## config.mk

```make
export PLATFORM = asap7
export DESIGN_NAME = instruction_fetch_unit
export DESIGN_NICKNAME = d
export VERILOG_FILES = /design/src/rtl/instruction_fetch_unit.sv
export SDC_FILE = /design/constraint.sdc
export NUM_CORES = 1
export LEC_CHECK = 0
export BUFFER_PORTS_ARGS = -buffer_cell BUFx4_ASAP7_75t_R
export CAP_MARGIN = 20
export CORE_AREA = 0.8 0.8 16.9 17.1
export CORNER = BC
export DETAILED_ROUTE_END_ITERATION = 16
export DIE_AREA = 0 0 17.7 17.9
export GPL_TIMING_DRIVEN = 1
export PLACE_DENSITY = 0.83
export SETUP_SLACK_MARGIN = 40.0
export SLEW_MARGIN = 40
export SYNTH_ARGS = -nofsm -noshare
export SYNTH_HDL_FRONTEND = slang
export SYNTH_SLANG_ARGS = --single-unit
```

## constraint.sdc

```tcl
# times in ps, capacitances in fF
create_clock -name clk -period 290 [get_ports clk]
set_clock_uncertainty 20 [all_clocks]
set_input_delay 58 -clock clk [delete_from_list [all_inputs] [get_ports clk]]
set_output_delay 58 -clock clk [all_outputs]
set_load 5 [all_outputs]
```

## src/rtl/instruction_fetch_unit.sv

```systemverilog
// Instruction fetch stage sitting directly in front of the program ROM.
// Owns the PC, drives the ROM byte address, captures the returned word into a
// 2-entry prefetch queue and presents the queue head to decode.
//
// Handshake (out_*): an entry transfers on a rising edge where out_valid and
// out_ready are both 1. out_valid never depends on out_ready. While out_valid
// is 1 and no transfer happens, out_instr/out_pc/out_pc_plus4 stay stable,
// unless a redirect or reset flushes the queue.
module instruction_fetch_unit #(
  parameter int unsigned     DATA_WIDTH   = 32,
  parameter int unsigned     MEMORY_DEPTH = 32,
  parameter logic [31:0]     RESET_PC     = 32'h0040_0000
) (
  input  logic                  clk,
  input  logic                  reset,
  input  logic                  redirect_valid,
  input  logic [DATA_WIDTH-1:0] redirect_target,
  output logic [DATA_WIDTH-1:0] fetch_pc,
  input  logic [DATA_WIDTH-1:0] fetch_instr,
  output logic                  out_valid,
  input  logic                  out_ready,
  output logic [DATA_WIDTH-1:0] out_instr,
  output logic [DATA_WIDTH-1:0] out_pc,
  output logic [DATA_WIDTH-1:0] out_pc_plus4,
  output logic [1:0]            occupancy,
  output logic                  misalign_err,
  output logic                  range_err
);

  localparam logic [DATA_WIDTH-1:0] BASE_PC      = DATA_WIDTH'(RESET_PC);
  localparam logic [DATA_WIDTH-1:0] WINDOW_BYTES = DATA_WIDTH'(4 * MEMORY_DEPTH);
  localparam logic [DATA_WIDTH-1:0] PC_STEP      = DATA_WIDTH'(4);

  // Architectural PC and sticky error flags
  logic [DATA_WIDTH-1:0] pc_q, pc_d;
  logic                  misalign_q, misalign_d;
  logic                  range_q, range_d;

  // Queue: head slot drives out_*, tail slot holds the second entry
  logic [1:0]            occ_q, occ_d;
  logic [DATA_WIDTH-1:0] head_pc_q, head_pc_d;
  logic [DATA_WIDTH-1:0] head_pc4_q, head_pc4_d;
  logic [DATA_WIDTH-1:0] head_instr_q, head_instr_d;
  logic [DATA_WIDTH-1:0] tail_pc_q, tail_pc_d;
  logic [DATA_WIDTH-1:0] tail_pc4_q, tail_pc4_d;
  logic [DATA_WIDTH-1:0] tail_instr_q, tail_instr_d;

  logic [DATA_WIDTH-1:0] pc_plus4;
  logic [DATA_WIDTH-1:0] pc_offset;
  logic                  pc_in_range;
  logic                  pop;
  logic                  push;

  // Window test, fetch handshake decisions and PC increment
  always_comb begin
    pc_plus4    = pc_q + PC_STEP;
    // Unsigned offset from the window base: anything below the base wraps
    // to a huge value, so one compare covers both window edges.
    pc_offset   = pc_q - BASE_PC;
    pc_in_range = (pc_offset < WINDOW_BYTES);
    pop         = (occ_q != 2'd0) && out_ready;
    push        = !redirect_valid && pc_in_range && ((occ_q != 2'd2) || pop);
  end

  // Next-state for PC, queue slots and error flags
  always_comb begin
    pc_d         = pc_q;
    misalign_d   = misalign_q;
    range_d      = range_q;
    occ_d        = occ_q;
    head_pc_d    = head_pc_q;
    head_pc4_d   = head_pc4_q;
    head_instr_d = head_instr_q;
    tail_pc_d    = tail_pc_q;
    tail_pc4_d   = tail_pc4_q;
    tail_instr_d = tail_instr_q;

    if (redirect_valid) begin
      // Any same-cycle pop has already been taken by decode; everything
      // left is stale. The target is word-aligned by truncation.
      occ_d      = 2'd0;
      pc_d       = {redirect_target[DATA_WIDTH-1:2], 2'b00};
      misalign_d = misalign_q | (|redirect_target[1:0]);
    end else begin
      range_d = range_q | !pc_in_range;
      if (push) begin
        pc_d = pc_plus4;
      end
      occ_d = occ_q + {1'b0, push} - {1'b0, pop};

      // New word lands at the head when the head is empty or being vacated
      // with nothing behind it; otherwise it goes to the tail.
      if (push && ((occ_q == 2'd0) || ((occ_q == 2'd1) && pop))) begin
        head_pc_d    = pc_q;
        head_pc4_d   = pc_plus4;
        head_instr_d = fetch_instr;
      end
      if ((occ_q == 2'd2) && pop) begin
        head_pc_d    = tail_pc_q;
        head_pc4_d   = tail_pc4_q;
        head_instr_d = tail_instr_q;
      end
      if (push && (((occ_q == 2'd1) && !pop) || (occ_q == 2'd2))) begin
        tail_pc_d    = pc_q;
        tail_pc4_d   = pc_plus4;
        tail_instr_d = fetch_instr;
      end
    end
  end

  // State registers with synchronous active-low reset
  always_ff @(posedge clk) begin
    if (!reset) begin
      pc_q         <= BASE_PC;
      misalign_q   <= 1'b0;
      range_q      <= 1'b0;
      occ_q        <= 2'd0;
      head_pc_q    <= '0;
      head_pc4_q   <= '0;
      head_instr_q <= '0;
      tail_pc_q    <= '0;
      tail_pc4_q   <= '0;
      tail_instr_q <= '0;
    end else begin
      pc_q         <= pc_d;
      misalign_q   <= misalign_d;
      range_q      <= range_d;
      occ_q        <= occ_d;
      head_pc_q    <= head_pc_d;
      head_pc4_q   <= head_pc4_d;
      head_instr_q <= head_instr_d;
      tail_pc_q    <= tail_pc_d;
      tail_pc4_q   <= tail_pc4_d;
      tail_instr_q <= tail_instr_d;
    end
  end

  // Output mapping; head slot carries its own PC+4 so it reads 0 after reset
  always_comb begin
    fetch_pc     = pc_q;
    out_valid    = (occ_q != 2'd0);
    out_instr    = head_instr_q;
    out_pc       = head_pc_q;
    out_pc_plus4 = head_pc4_q;
    occupancy    = occ_q;
    misalign_err = misalign_q;
    range_err    = range_q;
  end

endmodule

```

==> summary.md, run 1 <==
| Metric | Value |
|---|---|
| Most common cell after layout, fill and taps aside | `DFFHQNx1` |
| PortBufs | `194` |
| Hold Fails Final Rpt | `0` |
| RSZ-0062 raised after global routing | `yes` |
| Worst R2R Start | `fetch_pc[26]$_SDFFE_PN0P_` |
| Site Rows | `60` |
| Pin count of the biggest net entering global routing | `72` |
| TNS Setup | `0 ps` |
| TritonRoute pass-1 iters | `4` |
| Routed via count | `11100` |
| CORE AREA | `260 sq um` |
| DIE AREA | `317 sq um` |
| Overall Global Routing Usage | `0.117` |
| FF+latch area | `63.7 sq um` |
| Routed length per instance | `2.10 microns` |
| Number of global-route vias before repair | `10000` |
| Synthesized flop and latch total | `218` |
| Post-synthesis sequential area ratio | `0.440` |
| Num CTS Buffers | `25` |
| Setup CP Type | `reg2reg` |
| Crit path DAT | `298 ps` |
| Post-DP HPWL | `2130 microns` |
| GP Congestion | `0.571` |
| Area of the multi-input gates | `63.2 sq um` |
| Layout Nets | `1442` |
| Synth cell types | `39` |
| Synth Warn # | `1` |
| 1st-iter DRT viols | `363` |
| CTS tree | `done` |
| Remaining Overflow, GRT | `0` |
| H-tree lvl count | `1` |
| Worst hold path cell count | `3` |
| Skew-Pair Late Insertion Delay | `72 ps` |
| Hold Path Class | `in2reg` |
| Area post-placement | `163 sq um` |
| Outcome | `complete, no violations` |
| Leakage power | `0.123 uW` |
| Clk slew on worst S/H paths | `13 ps` |
| Ranking of synthesized cells by area | `DFFHQNx1 (44%), OA211x2 (9.3%), AO221x1 (6.8%)` |
| Cell taking the most area after synthesis | `DFFHQNx1` |
| Die Wd | `17.7 microns` |
| Tcrit/Tclk final | `0.868` |
| Ant diodes | `0` |
| Cell area after synthesis | `144 sq um` |
| Placed insts | `1359` |
| Crit start category | `register` |
| Top FF cell, synth | `DFFHQNx1` |
| Final min period | `252 ps` |
| Post-route cell area | `178 sq um` |
| Fin. max-slew vios | `0` |
| DRC | `0` |
| M4 routed WL | `373 microns` |
| Max-Cap Viols | `0` |
| Worst path required time | `336 ps` |
| Via density | `7.32` |
| Yosys top cell area share | `0.440` |
| Setup-failing EPs final | `0` |
| Nature of the critical path endpoint | `register` |
| Slew @ Worst Pin | `179 ps` |
| Headroom to the max-slew limit | `0.440` |
| M3 wire length | `1530 microns` |
| Area added between synthesis and finish | `23.5%` |
| Reg-to-Reg End | `tail_instr_q[14]$_SDFFE_PN0P_` |
| First-pass GRT wire length | `4990 microns` |
| Cell Count, Final, Fillers Out | `1512` |
| Maximum fanout along the worst path | `39` |
| Syn Area/Cell | `0.130 sq um` |
| R2R cell count | `6` |
| Hold EP | `tail_instr_q[6]$_SDFFE_PN0P_` |
| Vert. Die Dim | `17.9 microns` |
| Peak VDD IR | `6.62 mV` |
| Fmax | `3.97 GHz` |
| Share of post-route cells with drive strength above 1 | `0.458` |
| Most frequent cells in the layout | `DFFHQNx1 (211), INVx1 (205), BUFx4 (196)` |
| CTS Buffer Depth | `3` |
| # fillers | `1211` |
| Routed Antenna Nets | `0` |
| Sink Count | `218` |
| IO Pins | `201` |
| FF-to-FF setup slack | `38 ps` |
| Initial Util | `0.556` |
| Hold_sp | `fetch_instr[6]` |
| Design Power | `2370 uW` |
| Post-Syn Instances | `1111` |
| PD cells | `13300 mW/mm^2` |
| WL final | `3170 microns` |
| Async SR Flop Fraction | `0` |
| DRT M2 WL | `1170 microns` |
| Root buffer cell | `BUFx4` |
==> metrics by stage <==
stage | hold slack [ps] | utilization | worst slack (ps)
after floorplan | 14.7 | - | 40.1
after global placement | 15.8 | 0.629 | 27.6
after detailed placement | 16.0 | 0.629 | 24.7
after CTS | 1.57 | 0.680 | 40.3
after global routing | 0.0701 | 0.687 | 36.8
final | 4.43 | 0.687 | 38.4
==> worst max-delay path, stage by stage (launching register included) <==
cell      delay (ps)
DFFHQNx1          43
AND4x1            27
AND5x2            38
AND5x2            33
NAND2x1           10
BUFx6f            18
OA211x2           36
==> how the worst max path moves through the flow <==
stage / startpoint / to / slack (ps) / cells after the start
after floorplan: redirect_valid / out_instr[19]$_SDFFE_PN0P_ / 40 / 8
after global placement: out_ready / out_instr[11]$_SDFFE_PN0P_ / 28 / 7
after detailed placement: out_ready / out_instr[7]$_SDFFE_PN0P_ / 25 / 7
after CTS: fetch_pc[7]$_SDFFE_PN0P_ / tail_pc4_q[14]$_SDFFE_PN0P_ / 40 / 7
after global routing: occupancy[1]$_SDFF_PP0_ / out_valid / 37 / 3
final: fetch_pc[26]$_SDFFE_PN0P_ / tail_instr_q[14]$_SDFFE_PN0P_ / 38 / 6
==> routing by layer <==
metal,up-vias,GRT usage
M7,-,0
M3,784,0.236
M5,2,0.0242
M1,4284,-
M4,142,0.0308
M6,0,0
M2,5854,0.280
==> power by group <==
part	leakage, uW	switching, uW	internal, uW	total, uW
registers	0.0361	12.1	1150	1170
logic	0.0815	124	131	255
clock network	0.00540	405	543	948
==> synthesized netlist by cell type, drive strengths merged (2+ instances only) <==
library cell	count
XNOR2	5
AND3	53
AOI211	3
OR5	4
AO211	3
NOR2	27
OA31	2
AND2	71
OR2	5
OA21	25
DFFHQN	218
NAND2	30
AOI21	41
OR3	45
AND5	7
OA211	115
AO221	67
NAND3	4
AND4	7
BUF	106
INV	209
AO21	55
==> sequential cells by signal, summed over array words and instances (netlist names) <==
register      flops
out_pc_plus4     30
fetch_pc         30
occupancy         2
tail_pc4_q       30
tail_instr_q     32
out_instr        32
misalign_err      1
out_pc           30
range_err         1
tail_pc_q        30
==> final cells by class <==
class	instances	share of cell area
tie cells	6	0.00147
multi-input cells	577	0.354
well taps	120	0.0196
repair buffers	337	0.180
flip-flops and latches	218	0.357
clock buffers	44	0.0360
inverters	209	0.0516
clock inverters	1	0.000409
==> cell families after synthesis <==
kind of cell / count (synthesis) / share of synthesized area
xor gates and xnor gates: 6 / 0.00666
DFF: 218 / 0.440
other: 1 / 0.000303
buffers and inverters: 315 / 0.123
and+or+nand+nor: 255 / 0.168
AOI/OAI and AO/OA: 316 / 0.262
==> repair_timing <==
action	in CTS	in global routing
setup buffers	6	8
endpoints found under the setup margin	81	82
endpoints found under the hold margin	62	9
resized for setup	9	15
hold buffers	85	9
pin swaps	0	1
Note: power is estimated with default switching activity, not from simulation.
==> inputs of run 2 (changes only) <==
Settings changed: CORE_AREA 0.8 0.8 16.9 17.1 to 0.8 0.8 17.7 16.3, DIE_AREA 0 0 17.7 17.9 to 0 0 18.5 17.1.
==> run 2 against run 1 <==
First-iteration DRC count grew 24%. Sequential share of layout area grew 0.59 points. Power shrank 6.2%. Worst hold slack gained 0.35 ps. Die area shrank 0.15%. Design area shrank 1.6%. Sequential power is essentially flat. Routed wire length grew 3.2%. Cell count shrank 1.9%. Largest cell class unchanged. Largest power group unchanged.
==> summary.md, run 2 (synthesis results as in run 1) <==
| Metric | Value |
|---|---|
| Final setup margin | `39.0 ps` |
| Worst path required time | `330 ps` |
| DP Worst Slack | `23.0 ps` |
| Fin util | `0.677` |
| Site Rows | `57` |
| # fillers | `1222` |
| Sw Pwr | `517 uW` |
| Headroom to the max-slew limit | `0.512` |
| DIE AREA | `316 sq um` |
| Number of global-route vias before repair | `9851` |
| Share of post-route cells with drive strength above 1 | `0.450` |
| Most common cell after layout, fill and taps aside | `DFFHQNx1` |
| H-tree lvl count | `1` |
| Num CTS Buffers | `24` |
| PD cells | `12700 mW/mm^2` |
| Fin. max-slew vios | `0` |
| Outcome | `complete, no violations` |
| DRC | `0` |
| Final min period | `251 ps` |
| Crit start category | `register` |
| Clk slew on worst S/H paths | `13 ps` |
| First-pass GRT wire length | `5080 microns` |
| Root buffer cell | `BUFx4` |
| Overall Global Routing Usage | `0.121` |
| Area added between synthesis and finish | `21.5%` |
| Cell Count, Final, Fillers Out | `1483` |
| Via density | `7.55` |
| Most frequent cells in the layout | `DFFHQNx1 (210), INVx1 (205), BUFx4 (197)` |
| Post-DP HPWL | `2150 microns` |
| WL final | `3270 microns` |
| Skew-Pair Late Insertion Delay | `71 ps` |
| Reg power frac | `0.525` |
| Max-Cap Viols | `0` |
| Gate power share | `0.114` |
| Switching Share | `0.232` |
| GP Congestion | `0.581` |
| Pin count of the biggest net entering global routing | `74` |
| Routed length per instance | `2.21 microns` |
| Setup CP Type | `reg2reg` |
| Ant diodes | `0` |
| Routed via count | `11200` |
| Leakage power | `0.120 uW` |
| RSZ-0062 raised after global routing | `no` |
| 1st-iter DRT viols | `450` |
| Crit path DAT | `291 ps` |
| Vert. Die Dim | `17.1 microns` |
| CTS Buffer Depth | `3` |
| Maximum fanout along the worst path | `46` |
| Hold Path Class | `in2reg` |
| Remaining Overflow, GRT | `0` |
| Int Power | `1710 uW` |
| Peak VDD IR | `3.87 mV` |
| Layout Nets | `1426` |
| IO Pins | `201` |
| Placed insts | `1348` |
| TritonRoute pass-1 iters | `4` |
| CTS tree | `done` |
| PortBufs | `194` |
| Routed Antenna Nets | `0` |
| Sink Count | `218` |
| Setup-failing EPs final | `0` |
| Slew @ Worst Pin | `156 ps` |
| TNS Setup | `0 ps` |
| Hold Fails Final Rpt | `0` |
| Clk pwr share | `0.361` |
| CORE AREA | `259 sq um` |
| Fmax | `3.98 GHz` |
| Initial Util | `0.557` |
| Nature of the critical path endpoint | `register` |
| Tcrit/Tclk final | `0.865` |
| Die Wd | `18.5 microns` |
[run 2: changes by cell type in the layout (fill, tap and decap cells not counted), moves of 3 or more]
cell	previous run	this run
BUFx2	101	97
BUFx4f	12	2
BUFx12	3	0
BUFx6f	18	9
[run 2: power groups by stage]
stage          Sequential, uW  Clock, uW  Combinational (uW)
6_report                 1170        802                 253
5_1_grt                  1170        841                 261
4_1_cts                  1170        806                 245
3_5_place_dp             1200          0                 219
3_3_place_gp             1200          0                 219
2_1_floorplan            1200          0                 151
[run 2: path summary, 6_finish.rpt]
check                               from                            end  slack, ps  depth (start not counted)
min reg2reg  tail_pc4_q[14]$_SDFFE_PN0P_    tail_pc4_q[14]$_SDFFE_PN0P_         17                          1
max             fetch_pc[9]$_SDFFE_PN0P_   tail_instr_q[1]$_SDFFE_PN0P_         39                          6
max reg2reg     fetch_pc[9]$_SDFFE_PN0P_   tail_instr_q[1]$_SDFFE_PN0P_         39                          6
min                      fetch_instr[24]  tail_instr_q[24]$_SDFFE_PN0P_          5                          3
[run 2: metrics by stage]
stage	cell area, sq um	hold slack, ps	power, uW
2_1_floorplan	145	14.7	1350
4_1_cts	174	0.536	2220
6_report	175	4.78	2220
5_1_grt	175	0.0742	2270
3_3_place_gp	163	15.8	1420
3_5_place_dp	163	16.5	1420
[run 2: layout make-up]
| cell class | count | area, sq um | area share |
|---|---|---|---|
| multi-input combinational | 577 | 63.4 | 0.361 |
| sequential | 218 | 63.7 | 0.363 |
| clock buffer | 37 | 5.07 | 0.0289 |
| tie | 6 | 0.262 | 0.00150 |
| tap | 114 | 3.32 | 0.0189 |
| timing repair buffer | 322 | 30.6 | 0.174 |
| inverter | 209 | 9.20 | 0.0524 |
[run 2: routing by layer]
metal  global-route usage  routed length, microns  vias up
M1                      -                       -     4245
M2                  0.297                    1170     5908
M3                  0.234                    1570      882
M4                 0.0335                     439      154
M5                 0.0253                      99        2
M6                      0                       0        2
M7                      0                       0        -
[run 2: worst max-delay path, stage by stage (launching register included)]
cell      delay (ps)
DFFHQNx1          46
AND4x1            27
AND5x2            33
AND5x2            36
BUFx12f           20
AO21x1            21
OA211x2           20
[run 2: what timing repair did]
action	CTS	global route
hold buffers	82	4
setup buffers	0	12
pin swaps	0	9
setup endpoints to repair	45	94
endpoints found under the hold margin	60	3
gates resized for setup	9	11
